==> src/rtl/alu_pipe_mc_if.sv <==
// Handshake bundle for alu_pipe_mc: operand issue side, result side, flags.
// master drives operands and OUT_READY; slave is the ALU itself.
interface alu_pipe_mc_if #(
  parameter int WIDTH = 16
);
  logic             IN_VALID;
  logic             IN_READY;
  logic [WIDTH-1:0] A;
  logic [WIDTH-1:0] B;
  logic [3:0]       ALU_FUN;
  logic             OUT_VALID;
  logic             OUT_READY;
  logic [WIDTH-1:0] ALU_OUT;
  logic [WIDTH-1:0] ALU_OUT_HI;
  logic             Carry_Flag;
  logic             Arith_flag;
  logic             Logic_flag;
  logic             CMP_flag;
  logic             Shift_flag;
  logic             Div0_flag;

  modport master (
    output IN_VALID, A, B, ALU_FUN, OUT_READY,
    input  IN_READY, OUT_VALID, ALU_OUT, ALU_OUT_HI,
    input  Carry_Flag, Arith_flag, Logic_flag,
    input  CMP_flag, Shift_flag, Div0_flag
  );

  modport slave (
    input  IN_VALID, A, B, ALU_FUN, OUT_READY,
    output IN_READY, OUT_VALID, ALU_OUT, ALU_OUT_HI,
    output Carry_Flag, Arith_flag, Logic_flag,
    output CMP_flag, Shift_flag, Div0_flag
  );
endinterface

==> src/rtl/alu_pipe_mc.sv <==
// Handshaked ALU with full-width high word, barrel shifts and an optional
// iterative restoring divider (enabled by macro ALU_PIPE_MC_DIV_EN).
// Ports: CLK, RST (sync, active-low), bus (alu_pipe_mc_if.slave):
//   IN_VALID/IN_READY, A, B, ALU_FUN in; OUT_VALID/OUT_READY, ALU_OUT,
//   ALU_OUT_HI, Carry/Arith/Logic/CMP/Shift/Div0 flags out.
module alu_pipe_mc #(
  parameter int WIDTH = 16
) (
  input logic          CLK,
  input logic          RST,
  alu_pipe_mc_if.slave bus
);
  localparam int SW = $clog2(WIDTH);
  localparam int DW = 2 * WIDTH;

  logic [WIDTH-1:0] a;
  logic [WIDTH-1:0] b;
  logic [3:0]       fun;

  assign a   = bus.A;
  assign b   = bus.B;
  assign fun = bus.ALU_FUN;

  // flag vector order: {carry, arith, logic, cmp, shift, div0}
  logic             ov_q;
  logic [WIDTH-1:0] out_q;
  logic [WIDTH-1:0] hi_q;
  logic [5:0]       flg_q;

  logic idle;
  logic in_ready;
  logic accept;
  logic div_go;
  logic div_done;

  assign in_ready = RST && idle && (!ov_q || bus.OUT_READY);
  assign accept   = bus.IN_VALID && in_ready;

  logic [DW-1:0]    prod;
  logic [WIDTH:0]   sum;
  logic [SW-1:0]    sh;
  logic [WIDTH-1:0] r_lo;
  logic [WIDTH-1:0] r_hi;
  logic [5:0]       r_flg;

  assign prod = DW'(a) * DW'(b);
  assign sum  = {1'b0, a} + {1'b0, b};
  assign sh   = b[SW-1:0];

  always_comb begin
    r_lo  = '0;
    r_hi  = '0;
    r_flg = '0;
    unique case (fun)
      4'b0000: begin
        r_lo  = sum[WIDTH-1:0];
        r_flg = {sum[WIDTH], 5'b10000};
      end
      4'b0001: begin
        r_lo  = a - b;
        r_flg = {a < b, 5'b10000};
      end
      4'b0010: begin
        {r_hi, r_lo} = prod;
        r_flg = 6'b010000;
      end
      4'b0011: begin
        r_flg = 6'b010000;
`ifdef ALU_PIPE_MC_DIV_EN
        // only divide-by-zero resolves here; real divides go iterative
        if (b == '0) begin
          r_lo  = '1;
          r_hi  = a;
          r_flg = 6'b010001;
        end
`endif
      end
      4'b0100: begin r_lo = a & b;    r_flg = 6'b001000; end
      4'b0101: begin r_lo = a | b;    r_flg = 6'b001000; end
      4'b0110: begin r_lo = ~(a & b); r_flg = 6'b001000; end
      4'b0111: begin r_lo = ~(a | b); r_flg = 6'b001000; end
      4'b1000: begin r_lo = a ^ b;    r_flg = 6'b001000; end
      4'b1001: begin r_lo = ~(a ^ b); r_flg = 6'b001000; end
      4'b1010: begin
        r_lo  = (a == b) ? WIDTH'(1) : '0;
        r_flg = 6'b000100;
      end
      4'b1011: begin
        r_lo  = (a > b) ? WIDTH'(2) : '0;
        r_flg = 6'b000100;
      end
      4'b1100: begin
        r_lo  = (a < b) ? WIDTH'(3) : '0;
        r_flg = 6'b000100;
      end
      4'b1101: begin r_lo = a >> sh; r_flg = 6'b000010; end
      4'b1110: begin r_lo = a << sh; r_flg = 6'b000010; end
      4'b1111: begin end
    endcase
  end

`ifdef ALU_PIPE_MC_DIV_EN
  typedef enum logic {IDLE, DIV} state_t;

  state_t           state_q;
  state_t           state_d;
  logic [WIDTH-1:0] dvd_q;
  logic [WIDTH-1:0] rem_q;
  logic [WIDTH-1:0] dvs_q;
  logic [SW-1:0]    cnt_q;
  logic [WIDTH:0]   trial;
  logic [WIDTH-1:0] rem_n;
  logic [WIDTH-1:0] quo_n;
  logic             qbit;

  // restoring step: bring in next dividend bit, try subtracting divisor
  assign trial = {rem_q, dvd_q[WIDTH-1]} - {1'b0, dvs_q};
  assign qbit  = !trial[WIDTH];
  assign rem_n = qbit ? trial[WIDTH-1:0]
                      : {rem_q[WIDTH-2:0], dvd_q[WIDTH-1]};
  assign quo_n = {dvd_q[WIDTH-2:0], qbit};
  assign idle  = (state_q == IDLE);

  always_ff @(posedge CLK) begin
    if (!RST) state_q <= IDLE;
    else      state_q <= state_d;
  end

  always_comb begin
    state_d  = state_q;
    div_go   = 1'b0;
    div_done = 1'b0;
    unique case (state_q)
      IDLE: begin
        if (accept && fun == 4'b0011 && b != '0) begin
          div_go  = 1'b1;
          state_d = DIV;
        end
      end
      DIV: begin
        if (cnt_q == SW'(WIDTH - 1)) begin
          div_done = 1'b1;
          state_d  = IDLE;
        end
      end
    endcase
  end

  // dividend register doubles as the quotient shift register
  always_ff @(posedge CLK) begin
    if (!RST) begin
      dvd_q <= '0;
      rem_q <= '0;
      dvs_q <= '0;
      cnt_q <= '0;
    end else if (div_go) begin
      dvd_q <= a;
      dvs_q <= b;
      rem_q <= '0;
      cnt_q <= '0;
    end else if (state_q == DIV) begin
      dvd_q <= quo_n;
      rem_q <= rem_n;
      cnt_q <= cnt_q + 1'b1;
    end
  end
`else
  assign idle     = 1'b1;
  assign div_go   = 1'b0;
  assign div_done = 1'b0;
`endif

  always_ff @(posedge CLK) begin
    if (!RST) begin
      ov_q  <= 1'b0;
      out_q <= '0;
      hi_q  <= '0;
      flg_q <= '0;
    end else if (accept && !div_go) begin
      ov_q  <= 1'b1;
      out_q <= r_lo;
      hi_q  <= r_hi;
      flg_q <= r_flg;
`ifdef ALU_PIPE_MC_DIV_EN
    end else if (div_done) begin
      ov_q  <= 1'b1;
      out_q <= quo_n;
      hi_q  <= rem_n;
      flg_q <= 6'b010000;
`endif
    end else if (bus.OUT_READY) begin
      ov_q <= 1'b0;
    end
  end

  assign bus.IN_READY   = in_ready;
  assign bus.OUT_VALID  = ov_q;
  assign bus.ALU_OUT    = out_q;
  assign bus.ALU_OUT_HI = hi_q;
  assign bus.Carry_Flag = flg_q[5];
  assign bus.Arith_flag = flg_q[4];
  assign bus.Logic_flag = flg_q[3];
  assign bus.CMP_flag   = flg_q[2];
  assign bus.Shift_flag = flg_q[1];
  assign bus.Div0_flag  = flg_q[0];
endmodule

==> src/flat_wrapper.sv <==
// flat-port wrapper written by rule: the top's interface ports become plain ports
module alu_pipe_mc_flat 
#(
  parameter int WIDTH = 16
)
  (CLK, RST, bus_IN_VALID, bus_A, bus_B, bus_ALU_FUN, bus_OUT_READY, bus_IN_READY, bus_OUT_VALID, bus_ALU_OUT, bus_ALU_OUT_HI, bus_Carry_Flag, bus_Arith_flag, bus_Logic_flag, bus_CMP_flag, bus_Shift_flag, bus_Div0_flag);
  alu_pipe_mc_if #(.WIDTH(WIDTH)) bus_i ();
  input logic CLK;
  input logic RST;
  input wire logic [$bits(bus_i.IN_VALID)-1:0] bus_IN_VALID;
  input wire logic [$bits(bus_i.A)-1:0] bus_A;
  input wire logic [$bits(bus_i.B)-1:0] bus_B;
  input wire logic [$bits(bus_i.ALU_FUN)-1:0] bus_ALU_FUN;
  input wire logic [$bits(bus_i.OUT_READY)-1:0] bus_OUT_READY;
  output wire logic [$bits(bus_i.IN_READY)-1:0] bus_IN_READY;
  output wire logic [$bits(bus_i.OUT_VALID)-1:0] bus_OUT_VALID;
  output wire logic [$bits(bus_i.ALU_OUT)-1:0] bus_ALU_OUT;
  output wire logic [$bits(bus_i.ALU_OUT_HI)-1:0] bus_ALU_OUT_HI;
  output wire logic [$bits(bus_i.Carry_Flag)-1:0] bus_Carry_Flag;
  output wire logic [$bits(bus_i.Arith_flag)-1:0] bus_Arith_flag;
  output wire logic [$bits(bus_i.Logic_flag)-1:0] bus_Logic_flag;
  output wire logic [$bits(bus_i.CMP_flag)-1:0] bus_CMP_flag;
  output wire logic [$bits(bus_i.Shift_flag)-1:0] bus_Shift_flag;
  output wire logic [$bits(bus_i.Div0_flag)-1:0] bus_Div0_flag;
  assign bus_i.IN_VALID = bus_IN_VALID;
  assign bus_i.A = bus_A;
  assign bus_i.B = bus_B;
  assign bus_i.ALU_FUN = bus_ALU_FUN;
  assign bus_i.OUT_READY = bus_OUT_READY;
  assign bus_IN_READY = bus_i.IN_READY;
  assign bus_OUT_VALID = bus_i.OUT_VALID;
  assign bus_ALU_OUT = bus_i.ALU_OUT;
  assign bus_ALU_OUT_HI = bus_i.ALU_OUT_HI;
  assign bus_Carry_Flag = bus_i.Carry_Flag;
  assign bus_Arith_flag = bus_i.Arith_flag;
  assign bus_Logic_flag = bus_i.Logic_flag;
  assign bus_CMP_flag = bus_i.CMP_flag;
  assign bus_Shift_flag = bus_i.Shift_flag;
  assign bus_Div0_flag = bus_i.Div0_flag;
  alu_pipe_mc #(.WIDTH(WIDTH)) u_core (.CLK(CLK), .RST(RST), .bus(bus_i));
endmodule
==> config.mk <==
export PLATFORM = asap7
export DESIGN_NAME = alu_pipe_mc_flat
export DESIGN_NICKNAME = d
export VERILOG_FILES = /design/src/rtl/alu_pipe_mc_if.sv /design/src/rtl/alu_pipe_mc.sv /design/src/flat_wrapper.sv
export SDC_FILE = /design/constraint.sdc
export NUM_CORES = 1
export LEC_CHECK = 0
export BUFFER_PORTS_ARGS = -buffer_cell BUFx2_ASAP7_75t_R
export CORE_MARGIN = 2.5
export CORE_UTILIZATION = 58
export CORNER = TC
export CTS_CLUSTER_SIZE = 16
export DETAILED_ROUTE_END_ITERATION = 10
export PLACE_DENSITY = 0.81
export SLEW_MARGIN = 0
export SYNTH_ARGS = -nofsm -noshare
export SYNTH_HDL_FRONTEND = slang
export SYNTH_SLANG_ARGS = --single-unit
==> constraint.sdc <==
# times in ps, capacitances in fF
create_clock -name CLK -period 1053 [get_ports CLK]
set_clock_uncertainty 10 [all_clocks]
set_input_delay 157.95 -clock CLK [delete_from_list [all_inputs] [get_ports CLK]]
set_output_delay 157.95 -clock CLK [all_outputs]
set_load 1 [all_outputs]
==> impl_metrics.csv, run 1 <==
group,metric,value,unit
detailed_routing,drt_iter0_drc,493,
global_route,grt_pass1_wl,7960,um
min_path,hp-start,"u_core.bus.ALU_OUT[1]",
floorplanning,initial_core_util,59.5,%
yosys,ys_async_sr_fraction,0,%
detailed_routing,vias_per_cell,7.96,
floorplanning,num_rows,68,
yosys,synth_warnings,1,
global_route,grt_remaining_overflow,0,
floorplanning,core_area,344,um^2
placement,preCtsSetupSlack,16.9,ps
critical_path,ff2ff_setup_slack,665,ps
clock_tree,htree_levels,2,
yosys,synth.distinct_cells,41,
status,status,"complete, no violations",
global_route,gr-usage-all-layers,10.9,%
min_path,whs_path_depth,2,
critical_path,path_cells,"BUFx2, NAND2x1, FAx1, FAx1, INVx1, FAx1, INVx1, FAx1, INVx1, FAx1, INVx1, FAx1, XNOR2x2, OR4x1, OR2x2, OA211x2, OA21x2, OR4x1, OA211x2, XNOR2x1, AO32x1",
job,max-cap-violations,0,
clock_tree,path_clk_slew,24,ps
clock_tree,cts-root-buf,"BUFx4",
detailed_routing,antenna_left,0,
critical_path,crit_arrival,1025,ps
placement,portBuffers,78,
clock_tree,ctsHoldBuffers,0,
yosys,synthFlopType,"DFFHQNx1",
clock_tree,cts_tree,"done",
critical_path,critPathSlowestCell,"FAx1",
detailed_routing,drc,0,
critical_path,rr_worst_depth,8,
clock_tree,cts_buffers,5,
critical_path,crit_top_cell,"FAx1",
clock_tree,cts_buffer_depth,2,
yosys,netlist_area,205,um^2
power,vdd_drop_max,5.75,mV
critical_path,r2r_end,"u_core.bus.ALU_OUT[5]",
critical_path,cp.required,1096,ps
detailed_routing,wl_per_cell,2.54,um
yosys,yosysSeqAreaShare,5.41,%
critical_path,critPathLaunchType,"input pin",
sta,setup_tns,0,ps
critical_path,path_buf_inv,5,
detailed_routing,first_pass_iters,4,
placement,placed_cell_area,208,um^2
sta,maxSlewViolCount,0,
placement,place_congestion,0.635,
clock_tree,cts_setup_buffers,0,
layout,num_antenna_cells,0,
floorplanning,pin_count,80,
power,cellLeakagePower,0.158,uW
sta,tightest_slew,187,ps
floorplanning,die_w,23.8,um
global_route,grt_start_max_net_pins,48,
sta,hold_ws,52.4,ps
layout,nNetsFinal,2159,
min_path,min_to,"u_core.bus.ALU_OUT[1]",
clock_tree,ctsResizeCount,0,
detailed_routing,drt-total-wl,5230,um
min_path,hold_path.class,"reg -> reg",
power,finalPower,1590,uW
sta,rsz0062_at_grt,"no",
floorplanning,die_h,23.8,um
power,power_density,7580,nW/um^2
sta,slew_headroom,41.4,%
yosys,synth_fp_nets,2165,
sta,fin_crit,981,ps
detailed_routing,num_vias,16412,
critical_path,critPathCaptureType,"register",
critical_path,crit_type,"in -> reg",
critical_path,cpPeakStageDelay,107,ps
critical_path,cp_max_fo,22,
layout,fin_area,210,um^2
global_route,grt_pass1_vias,14769,
sta,setup_ws,71.6,ps
sta,fin_crit_sh,93.2,%
layout,drive_above_1_share,42.0,%
sta,fmax,1020,MHz
clock_tree,clock_latency,57,ps
critical_path,cpLargestDelayFamily,"adder cells",
placement,hpwl,4270,um
sta,hold_viol,0,
yosys,synth_area_per_cell,0.106,um^2
floorplanning,die-area,566,um^2
clock_tree,clock_sinks,38,
layout,area_delta_synth_final,2.36,%
yosys,yosys_register_bits,38,
sta,finalSetupViolCount,0,
yosys,synth_cells,1930,
critical_path,rr_startpoint,"u_core.bus.OUT_VALID",
synthesized netlist by cell type, drive strengths merged (9+ instances only):
master / n / area share (%)
XOR2: 50 / 3.9
AND4: 23 / 1.1
AND3: 19 / 0.81
XNOR2: 118 / 9.3
FA: 195 / 19
AND2: 281 / 12
AO221: 9 / 0.64
AOI21: 25 / 1.4
INV: 403 / 8.6
OA211: 70 / 4.0
OA22: 11 / 0.78
BUF: 129 / 4.6
OR4: 26 / 1.3
OAI21: 15 / 0.85
DFFHQN: 38 / 5.4
NOR2: 62 / 2.6
MAJ: 48 / 3.1
AO32: 16 / 0.91
AO22: 17 / 1.1
OR2: 35 / 1.5
OA21: 70 / 3.5
NAND2: 91 / 3.9
AO21: 97 / 4.2
OR3: 37 / 1.6
worst min-delay path: cells and delay by family (launching register included):
| kind | cells | cell delay (ps) |
|---|---|---|
| flops | 1 | 54 |
| simple gates | 2 | 25 |
power breakdown:
part / switching [uW] / leakage [uW] / internal, uW / total, uW
registers: 1.48 / 0.00850 / 49.7 / 51.2
logic: 763 / 0.148 / 736 / 1500
clock network: 15.5 / 0.00176 / 23.7 / 39.2
total: 779 / 0.158 / 809 / 1590
cell usage in the layout, fill, tap and decap left out, types with 23 or more instances in the layout:
master and instances:
INVx1 401, BUFx3 36, BUFx2 78, NAND2x1 91
OR2x2 35, OA21x2 70, OR4x1 26, AND4x1 23
DFFHQNx1 38, FAx1 195, AO21x1 96, XNOR2x2 109
OR3x1 37, MAJx2 48, NOR2x1 62, OA211x2 70
AND2x2 281, AOI21x1 25, XOR2x2 50
kinds of logic (layout without fill, tap and decap cells):
family / after synthesis / count (layout) / synth area share [%]
simple gates: 593 / 593 / 26.1
buf+inv: 532 / 527 / 13.3
compound gates: 355 / 355 / 19.4
fa+ha+maj: 243 / 243 / 22.5
xor+xnor: 168 / 168 / 13.2
flops: 38 / 38 / 5.41
other cells: 1 / 1 / 0.0214
layer usage:
metal	routed length [um]	track usage [%]
M3	2530	22.1
M7	0	0
M6	0	0
M5	181	2.13
M4	945	3.78
M2	1580	24.7
how the worst max path moves through the flow:
stage	from	end	slack, ps	cells after the start
2_1_floorplan	bus_B[2]	u_core.bus.ALU_OUT_HI[14]	7	26
3_3_place_gp	bus_A[7]	u_core.bus.ALU_OUT_HI[7]	40	21
3_5_place_dp	bus_A[7]	u_core.bus.ALU_OUT_HI[7]	17	21
4_1_cts	bus_A[7]	u_core.bus.ALU_OUT_HI[7]	79	21
5_1_grt	bus_A[7]	u_core.bus.ALU_OUT_HI[7]	47	21
6_report	bus_A[7]	u_core.bus.ALU_OUT_HI[7]	72	21
stage by stage:
step | util, % | cells
finish | 60.9 | 2061
detailed placement | 60.6 | 2053
global placement | 60.6 | 2053
CTS | 60.9 | 2061
floorplan | - | 1930
global route | 60.9 | 2061
final cells by class:
type,count,area [um^2]
repair buffers,116,9.13
tie cells,1,0.0437
clock buffers,8,1.27
multi-input cells,1359,166
flip-flops and latches,38,11.1
inverters,403,17.7
fillers,1777,134
well taps,136,3.97
state kept, by name, indices dropped and copies added (netlist names):
name and count:
u_core.bus.ALU_OUT_HI 16, u_core.flg_q 5, u_core.bus.ALU_OUT 16, u_core.bus.OUT_VALID 1
Note: power is estimated with default switching activity, not from simulation.
==> run 2: changes to the inputs <==
CORE_UTILIZATION = 55   (was 58)
PLACE_DENSITY = 0.78   (was 0.81)
==> run 2 against run 1 <==
  * Sequential share of layout area about the same
  * Sequential power about the same
  * Critical path depth grew 1
  * Hold slack worse by 0.95 ps
  * Combinational power hardly changed
  * Die area grew 4.3%
  * Via count is 1.1% lower
  * Non-clock buffer count fell by 1
==> impl_metrics.csv, run 2 (synthesized netlist as in run 1, its figures left out) <==
group,metric,value,unit
min_path,hold_path.class,"reg -> reg",
critical_path,crit_arrival,1004,ps
job,max-cap-violations,0,
sta,hold_viol,0,
detailed_routing,antenna_left,0,
placement,hpwl,4290,um
sta,fin_crit_sh,92.1,%
layout,final_cell_mix,"INVx1 (401), AND2x2 (281), FAx1 (195)",
layout,num_antenna_cells,0,
placement,place_congestion,0.645,
placement,portBuffers,78,
floorplanning,die_w,24.3,um
sta,slew_headroom,39.6,%
placement,placed_cell_area,208,um^2
layout,drive_above_1_share,41.9,%
clock_tree,cts_setup_buffers,0,
detailed_routing,drt_iter0_drc,448,
clock_tree,ctsResizeCount,0,
floorplanning,die-area,590,um^2
detailed_routing,first_pass_iters,6,
clock_tree,clock_sinks,38,
global_route,grt_pass1_vias,14793,
sta,maxSlewViolCount,0,
floorplanning,num_rows,70,
clock_tree,htree_levels,2,
global_route,gr-usage-all-layers,10.3,%
power,finalPower,1560,uW
critical_path,rr_startpoint,"u_core.bus.OUT_VALID",
layout,nFillCells,1947,
critical_path,critPathCaptureType,"register",
detailed_routing,drc,0,
detailed_routing,num_vias,16237,
layout,nNetsFinal,2158,
layout,final_common_cell,"INVx1",
status,status,"complete, no violations",
floorplanning,die_h,24.3,um
floorplanning,core_area,363,um^2
clock_tree,clock_latency,56,ps
global_route,grt_start_max_net_pins,48,
sta,fmax,1030,MHz
floorplanning,pin_count,80,
layout,fin_area,209,um^2
sta,fin_crit,970,ps
layout,fin_util,57.5,%
global_route,grt_pass1_wl,7960,um
clock_tree,ctsHoldBuffers,0,
clock_tree,cts-root-buf,"BUFx4",
global_route,grt_remaining_overflow,0,
floorplanning,initial_core_util,56.4,%
clock_tree,cts_tree,"done",
clock_tree,cts_buffer_depth,2,
critical_path,cp.required,1087,ps
power,power_density,7480,nW/um^2
detailed_routing,vias_per_cell,7.87,
clock_tree,path_clk_slew,25,ps
critical_path,crit_type,"in -> reg",
power,vdd_drop_max,5.83,mV
sta,finalSetupViolCount,0,
detailed_routing,drt-total-wl,5180,um
detailed_routing,wl_per_cell,2.51,um
sta,tightest_slew,193,ps
critical_path,cp_max_fo,23,
min_path,hp-start,"u_core.bus.ALU_OUT[1]",
layout,area_delta_synth_final,2.07,%
sta,rsz0062_at_grt,"no",
critical_path,critPathLaunchType,"input pin",
critical_path,crit_start,"bus_A[2]",
power,cellLeakagePower,0.157,uW
sta,setup_tns,0,ps
clock_tree,cts_buffers,5,
run 2: cell count changes in the layout (fill, tap and decap cells not counted):
cell | previous run | this run
BUFx4f | 1 | 0
INVx3 | 0 | 2
BUFx3 | 36 | 37
BUFx6f | 2 | 0
BUFx10 | 1 | 0
BUFx24 | 1 | 0
INVx5 | 0 | 1
run 2: per-stage QoR:
step | cells | hold WS (ps) | worst slack [ps]
after floorplan | 1930 | 50.1 | 7.03
final | 2064 | 51.5 | 83.0
after detailed placement | 2056 | 51.7 | 22.9
after CTS | 2064 | 51.9 | 88.7
after global routing | 2064 | 53.5 | 47.4
after global placement | 2056 | 51.6 | 38.8
run 2: worst paths after layout:
kind                                                   to  slack, ps  depth (start not counted)
worst max-delay path            u_core.bus.ALU_OUT_HI[14]         83                         22
worst min-delay path                u_core.bus.ALU_OUT[1]         51                          2
worst max register to register      u_core.bus.ALU_OUT[5]        662                          8
worst min register to register      u_core.bus.ALU_OUT[1]         51                          2
run 2: layer usage:
metal | wire length, um | vias up | track usage (%)
M3 | 2460 | 1484 | 20.7
M1 | - | 5633 | -
M2 | 1630 | 8982 | 23.8
M6 | 0 | 0 | 0
M4 | 886 | 136 | 3.35
M7 | 0 | - | 0
M5 | 202 | 2 | 2.32
run 2: report_power, final:
group / total (uW) / internal, uW / switching (uW)
Clock: 26.6 / 10.0 / 16.5
Combinational: 1480 / 735 / 750
Sequential: 51.2 / 49.6 / 1.51
Total: 1560 / 795 / 768
run 2: worst max-delay path, cell delays in order:
cell	delay, ps
BUFx2	54
AND2x2	40
FAx1	39
INVx1	20
FAx1	57
INVx1	20
AND3x1	38
FAx1	70
XOR2x2	48
FAx1	86
MAJx2	48
OAI21x1	18
FAx1	28
MAJx2	41
MAJx2	33
OAI21x1	24
AO222x2	33
AO21x1	25
AO21x2	31
AO221x1	36
XNOR2x1	23
AO32x1	25
run 2: cell type report:
class | count | area, um^2 | share of cell area, %
multi-input cells | 1359 | 166 | 79.6
inverters | 403 | 17.7 | 8.45
flip-flops and latches | 38 | 11.1 | 5.30
repair buffers | 115 | 8.92 | 4.27
well taps | 140 | 4.08 | 1.95
clock buffers | 5 | 0.510 | 0.244
clock inverters | 3 | 0.248 | 0.119
tie cells | 1 | 0.0437 | 0.0209
